`src/rtl/dcache_miss_ctrl.sv`:
```
// Data-cache miss/refill controller: writes back a dirty victim, fetches the missing line over a beat-serial bus, commits it in one cycle.
// Optional miss/writeback event counters are enabled by defining DCACHE_MISS_CNT_EN.
module dcache_miss_ctrl #(
  parameter int ADDR_WIDTH  = 64,
  parameter int DATA_WIDTH  = 64,
  parameter int BLOCK_WIDTH = 512
) (
  input  logic                   i_clk,
  input  logic                   i_arst,
  input  logic                   i_mem_access,
  input  logic                   i_dcache_hit,
  input  logic                   i_dcache_dirty,
  input  logic [ADDR_WIDTH-1:0]  i_addr,
  input  logic [ADDR_WIDTH-1:0]  i_addr_wb,
  input  logic [BLOCK_WIDTH-1:0] i_victim_block,
  output logic                   o_stall,
  output logic                   o_block_we,
  output logic [BLOCK_WIDTH-1:0] o_data_block,
  output logic                   o_wr_req_valid,
  input  logic                   i_wr_req_ready,
  output logic [ADDR_WIDTH-1:0]  o_wr_addr,
  output logic                   o_wr_data_valid,
  input  logic                   i_wr_data_ready,
  output logic [DATA_WIDTH-1:0]  o_wr_data,
  output logic                   o_wr_last,
  input  logic                   i_wr_resp_valid,
  output logic                   o_rd_req_valid,
  input  logic                   i_rd_req_ready,
  output logic [ADDR_WIDTH-1:0]  o_rd_addr,
  input  logic                   i_rd_data_valid,
  input  logic [DATA_WIDTH-1:0]  i_rd_data
`ifdef DCACHE_MISS_CNT_EN
  ,
  output logic [31:0]            o_miss_count,
  output logic [31:0]            o_wb_count
`endif
);

  localparam int BEATS = BLOCK_WIDTH / DATA_WIDTH;
  localparam int OFFS  = $clog2(BLOCK_WIDTH / 8);
  localparam int CNTW  = $clog2(BEATS);
  localparam int DSH   = $clog2(DATA_WIDTH);
  localparam int SLOTW = $clog2(BLOCK_WIDTH);
  localparam logic [CNTW-1:0] LAST_BEAT = CNTW'(BEATS - 1);

  typedef enum logic [2:0] {
    IDLE,
    WB_ADDR,
    WB_DATA,
    WB_RESP,
    RF_ADDR,
    RF_DATA,
    RF_WRITE
  } state_t;

  state_t                 r_state;
  state_t                 w_next;
  logic [CNTW-1:0]        r_cnt;
  logic [ADDR_WIDTH-1:0]  r_wbAddr;
  logic [ADDR_WIDTH-1:0]  r_rfAddr;
  logic [BLOCK_WIDTH-1:0] r_victim;
  logic [BLOCK_WIDTH-1:0] r_refill;
  logic                   w_miss;
  logic [SLOTW-1:0]       w_slotBase;
  logic                   w_unused;

  assign w_miss     = i_mem_access & ~i_dcache_hit;
  assign w_slotBase = {r_cnt, {DSH{1'b0}}};
  assign w_unused   = ^{i_addr[OFFS-1:0], i_addr_wb[OFFS-1:0]};

  always_ff @(posedge i_clk) begin
    if (i_arst) r_state <= IDLE;
    else        r_state <= w_next;
  end

  always_comb begin
    w_next          = r_state;
    o_wr_req_valid  = 1'b0;
    o_wr_data_valid = 1'b0;
    o_wr_last       = 1'b0;
    o_rd_req_valid  = 1'b0;
    o_block_we      = 1'b0;
    case (r_state)
      IDLE: begin
        if (w_miss) w_next = i_dcache_dirty ? WB_ADDR : RF_ADDR;
      end
      WB_ADDR: begin
        o_wr_req_valid = 1'b1;
        if (i_wr_req_ready) w_next = WB_DATA;
      end
      WB_DATA: begin
        o_wr_data_valid = 1'b1;
        o_wr_last       = (r_cnt == LAST_BEAT);
        if (i_wr_data_ready && (r_cnt == LAST_BEAT)) w_next = WB_RESP;
      end
      WB_RESP: begin
        if (i_wr_resp_valid) w_next = RF_ADDR;
      end
      RF_ADDR: begin
        o_rd_req_valid = 1'b1;
        if (i_rd_req_ready) w_next = RF_DATA;
      end
      RF_DATA: begin
        if (i_rd_data_valid && (r_cnt == LAST_BEAT)) w_next = RF_WRITE;
      end
      RF_WRITE: begin
        o_block_we = 1'b1;
        w_next     = IDLE;
      end
      default: w_next = IDLE;
    endcase
  end

  // Miss is sampled only in IDLE; line addresses are latched with the block offset cleared
  always_ff @(posedge i_clk) begin
    if (i_arst) begin
      r_cnt    <= '0;
      r_wbAddr <= '0;
      r_rfAddr <= '0;
      r_victim <= '0;
      r_refill <= '0;
    end else begin
      case (r_state)
        IDLE: begin
          if (w_miss) begin
            r_rfAddr <= {i_addr[ADDR_WIDTH-1:OFFS], {OFFS{1'b0}}};
            if (i_dcache_dirty) begin
              r_wbAddr <= {i_addr_wb[ADDR_WIDTH-1:OFFS], {OFFS{1'b0}}};
              r_victim <= i_victim_block;
            end
          end
        end
        WB_ADDR: if (i_wr_req_ready) r_cnt <= '0;
        WB_DATA: if (i_wr_data_ready) r_cnt <= r_cnt + 1'b1;
        RF_ADDR: if (i_rd_req_ready) r_cnt <= '0;
        RF_DATA: begin
          if (i_rd_data_valid) begin
            r_refill[w_slotBase +: DATA_WIDTH] <= i_rd_data;
            r_cnt <= r_cnt + 1'b1;
          end
        end
        default: ;
      endcase
    end
  end

  assign o_stall      = (r_state != IDLE) | w_miss;
  assign o_wr_addr    = r_wbAddr;
  assign o_rd_addr    = r_rfAddr;
  assign o_wr_data    = r_victim[w_slotBase +: DATA_WIDTH];
  assign o_data_block = r_refill;

`ifdef DCACHE_MISS_CNT_EN
  logic [31:0] r_missCount;
  logic [31:0] r_wbCount;

  always_ff @(posedge i_clk) begin
    if (i_arst) begin
      r_missCount <= '0;
      r_wbCount   <= '0;
    end else if ((r_state == IDLE) && w_miss) begin
      if (r_missCount != '1) r_missCount <= r_missCount + 1'b1;
      if (i_dcache_dirty && (r_wbCount != '1)) r_wbCount <= r_wbCount + 1'b1;
    end
  end

  assign o_miss_count = r_missCount;
  assign o_wb_count   = r_wbCount;
`endif

endmodule

```
`config.mk`:
```
export PLATFORM = ihp-sg13g2
export DESIGN_NAME = dcache_miss_ctrl
export DESIGN_NICKNAME = d
export VERILOG_FILES = /design/src/rtl/dcache_miss_ctrl.sv
export SDC_FILE = /design/constraint.sdc
export NUM_CORES = 2
export LEC_CHECK = 0
export BUFFER_PORTS_ARGS = -buffer_cell sg13g2_buf_4
export CAP_MARGIN = 5
export CORE_MARGIN = 20
export CORE_UTILIZATION = 35
export DETAILED_ROUTE_END_ITERATION = 10
export MAX_ROUTING_LAYER = Metal4
export SLEW_MARGIN = 20
export SYNTH_ARGS = -nofsm -noshare
export SYNTH_HDL_FRONTEND = slang
export SYNTH_SLANG_ARGS = --single-unit
```
`constraint.sdc`:
```
create_clock -name i_clk -period 1.9 [get_ports i_clk]
set_clock_uncertainty 0.05 [all_clocks]
set_input_delay 0.285 -clock i_clk [delete_from_list [all_inputs] [get_ports i_clk]]
set_output_delay 0.285 -clock i_clk [all_outputs]
set_load 0.02 [all_outputs]
```
==> results.md <==
* Status: finished with violations
* Failing checks: fanout limit
* Port Buffers at 1399
* Int Pwr at 55.19 mW
* Max clock buf depth at 4
* Final setup TNS at 0 ps
* Starting density of the core at 35.26%
* Final hold slack at 205.9 ps
* Layout Utilization at 53.65%
* Clock latency on the worst-skew pair at 420 ps
* Inserted Clock Buffers at 193
* Setup CP Type: flip-flop to output pin
* Starting DRT DRC Count at 3282
* Fin crit period at 1829 ps
* WP data arrival at 1490 ps
* Clock share of power at 35.6%
* Max-fanout violation count at 1
* First-pass GRT wire length at 461.7 mm
* Mapped cell area at 102200 sq um
* Antenna violations before repair at 5
* Worst vdd ir at 21.98 mV
* Hold WC Path Type: primary input to flip-flop
* Io pins at 1424
* # rows at 142
* Warnings, synthesis at 1
* DRC Markers at 0
* Slew headroom at 83.29%
* Fmax achieved at 546.7 MHz
* WL per Instance at 37.05 um
* Die W at 580.4 um
* Post-synthesis cell count at 5380
* Area contributors post-synth: dfrbpq_1 (55%), nand2_1 (13%), a21oi_1 (6.4%)
* Type of origin of the critical path: flip-flop
* Syn avg cell area at 19.00 sq um
* Largest stage delay, worst path at 250 ps
* Vias in the first global route at 52730
* CP dominant cell by count: buf_16
* Pins over their slew limit at 0
* Grt ovf at 0
* CP Data Required Time at 1560 ps
* Sw Share at 18.68%
* Cell taking the most area after synthesis: dfrbpq_1
* First-pass DRT Iterations at 5
* Fin crit share at 96.28%
* Crit. End Element: output pin
* Final setup fails at 0
* RSZ-0062 raised after global routing: yes
* Clk slew on worst S/H paths at 30 ps
* CTS sink count at 1146
* Sw power at 12.68 mW
* Share of layout cells above drive strength 1 at 29.83%
* Cell variety after synth at 34
* Power Dens Cells at 436.5 nW/um^2
* Vias/cell at 5.566
* Tap cells at 0
* Post-route total power at 67.88 mW
* Leakage at 9885 nW
* CTS tree: done
* Htree depth at 5
* CP cell instances: buf_16 -> buf_16 -> buf_16 -> mux4_1 -> mux2_2 -> buf_8
* Register area share after synthesis at 54.93%
* Pin count of the biggest net entering global routing at 17
* Worst slew pin tran at 418.9 ps
* Fin. Hold Viols at 0
* Combinational share of power at 13.3%
* Die Ht at 580.4 um
* Post-Route WL at 344.1 mm
* CP max FO at 8
* Area growth, synth to finish at 52.16%
* GPL Wtd Cong at 0.8179
* Max Cap Viol at 0
* Crit-path slowest cell: mux4_1
* Global-route usage over all layers at 16.84%
* Nets at 9981
* Post-synth top area share at 54.93%
* Commonest register cell after synthesis: dfrbpq_1
* Vias at 51700
* Synth Register Bits at 1146
* Sequential share of power at 51.1%
* Die ar. at 336800 sq um
* Clk root buf: buf_16
* Core area at 289900 sq um
* Dpl hpwl at 262.9 mm
* Post-route ant nets at 0
-- cell type report --
type | count | area (sq um)
tie cells | 1158 | 8404
clock inverters | 2 | 18.14
flip-flops and latches | 1146 | 56150
diodes | 4 | 21.77
clock buffers | 209 | 9480
fillers | 14950 | 134300
multi-input cells | 3700 | 37640
repair buffers | 3059 | 43750
inverters | 9 | 54.43
-- cells in the final DEF (no fill, tap or decap), types with 6 or more instances in the layout --
master / instances
nand2_1: 1874
buf_4: 1427
tiehi: 1146
dfrbpq_1: 1143
dlygate4sd3_1: 847
a21oi_1: 725
buf_1: 525
nand2_2: 420
a21oi_2: 420
buf_16: 241
buf_8: 129
mux4_1: 128
buf_2: 99
mux2_1: 47
mux2_2: 17
tielo: 12
nor2_1: 9
nand3_1: 9
inv_1: 8
nor2b_1: 6
and2_1: 6
-- flip-flops by register name, indices dropped and copies added (netlist names) --
signal / count
o_wr_addr: 58
o_data_block: 512
r_cnt: 3
r_victim: 512
r_state: 3
o_rd_addr: 58
-- critical path: cells and delay by family (launching register included) --
kind	cells	cell delay, ps
buffers and inverters	4	400
multiplexers	2	430
flip-flops	1	220
-- synthesized netlist by cell type (6+ instances only) --
library cell / count
a21oi_1: 725
a21oi_2: 420
and2_1: 6
buf_1: 221
buf_16: 49
buf_2: 48
buf_4: 76
buf_8: 129
dfrbpq_1: 1146
inv_1: 9
mux2_1: 64
mux4_1: 128
nand2_1: 1874
nand2_2: 420
nand3_1: 9
nor2_1: 11
nor2b_1: 6
-- layer usage --
metal | share of wire (%) | vias to the layer above | track usage [%] | wire, um
Metal1 | - | 25400 | - | -
Metal2 | 49 | 24740 | 27.92 | 168400
Metal3 | 47 | 1563 | 21.19 | 161200
Metal4 | 4.2 | 0 | 0.3800 | 14510
Metal5 | 0 | - | - | 0
-- power by group through the flow --
stage	clock network, mW	registers [mW]	logic, mW
after global routing	25.2	34.7	9.53
after global placement	0	34.9	7.07
after floorplan	0	34.9	4.67
final	24.2	34.7	9.03
after detailed placement	0	34.9	7.15
after CTS	24.1	34.7	8.51
-- what timing repair did --
action	CTS	global route
pin swaps	0	4
hold endpoints to repair	1136	155
setup endpoints to repair	66	194
gates resized for setup	99	36
cloned	0	0
setup buffers	14	19
hold buffers	693	154
-- kinds of logic after synthesis --
family | count (synthesis) | synth area share (%)
other | 2 | 0.01420
DFF | 1146 | 54.93
buffers and inverters | 532 | 8.275
AOI/OAI and AO/OA | 1156 | 12.52
muxes | 192 | 5.908
and+or+nand+nor | 2352 | 18.35
-- final timing paths --
path,start,endpoint,slack [ps],cells after the start
setup reg to reg,r_state[0],r_victim[139],120,10
hold reg to reg,o_data_block[51],o_data_block[51],240,2
hold / removal,i_rd_data_valid,r_state[1],210,5
setup / recovery,r_cnt[0],o_wr_data[27],70,6
-- stage by stage --
stage,cell area (sq um),worst slack (ps),std cells
finish,155500,70.77,9287
global route,155500,-271.3,9287
CTS,152500,-91.05,9111
detailed placement,130600,-307.6,8193
global placement,130600,-5.086,8188
floorplan,110600,530.5,6536
Power figures use the tool's default switching activity.
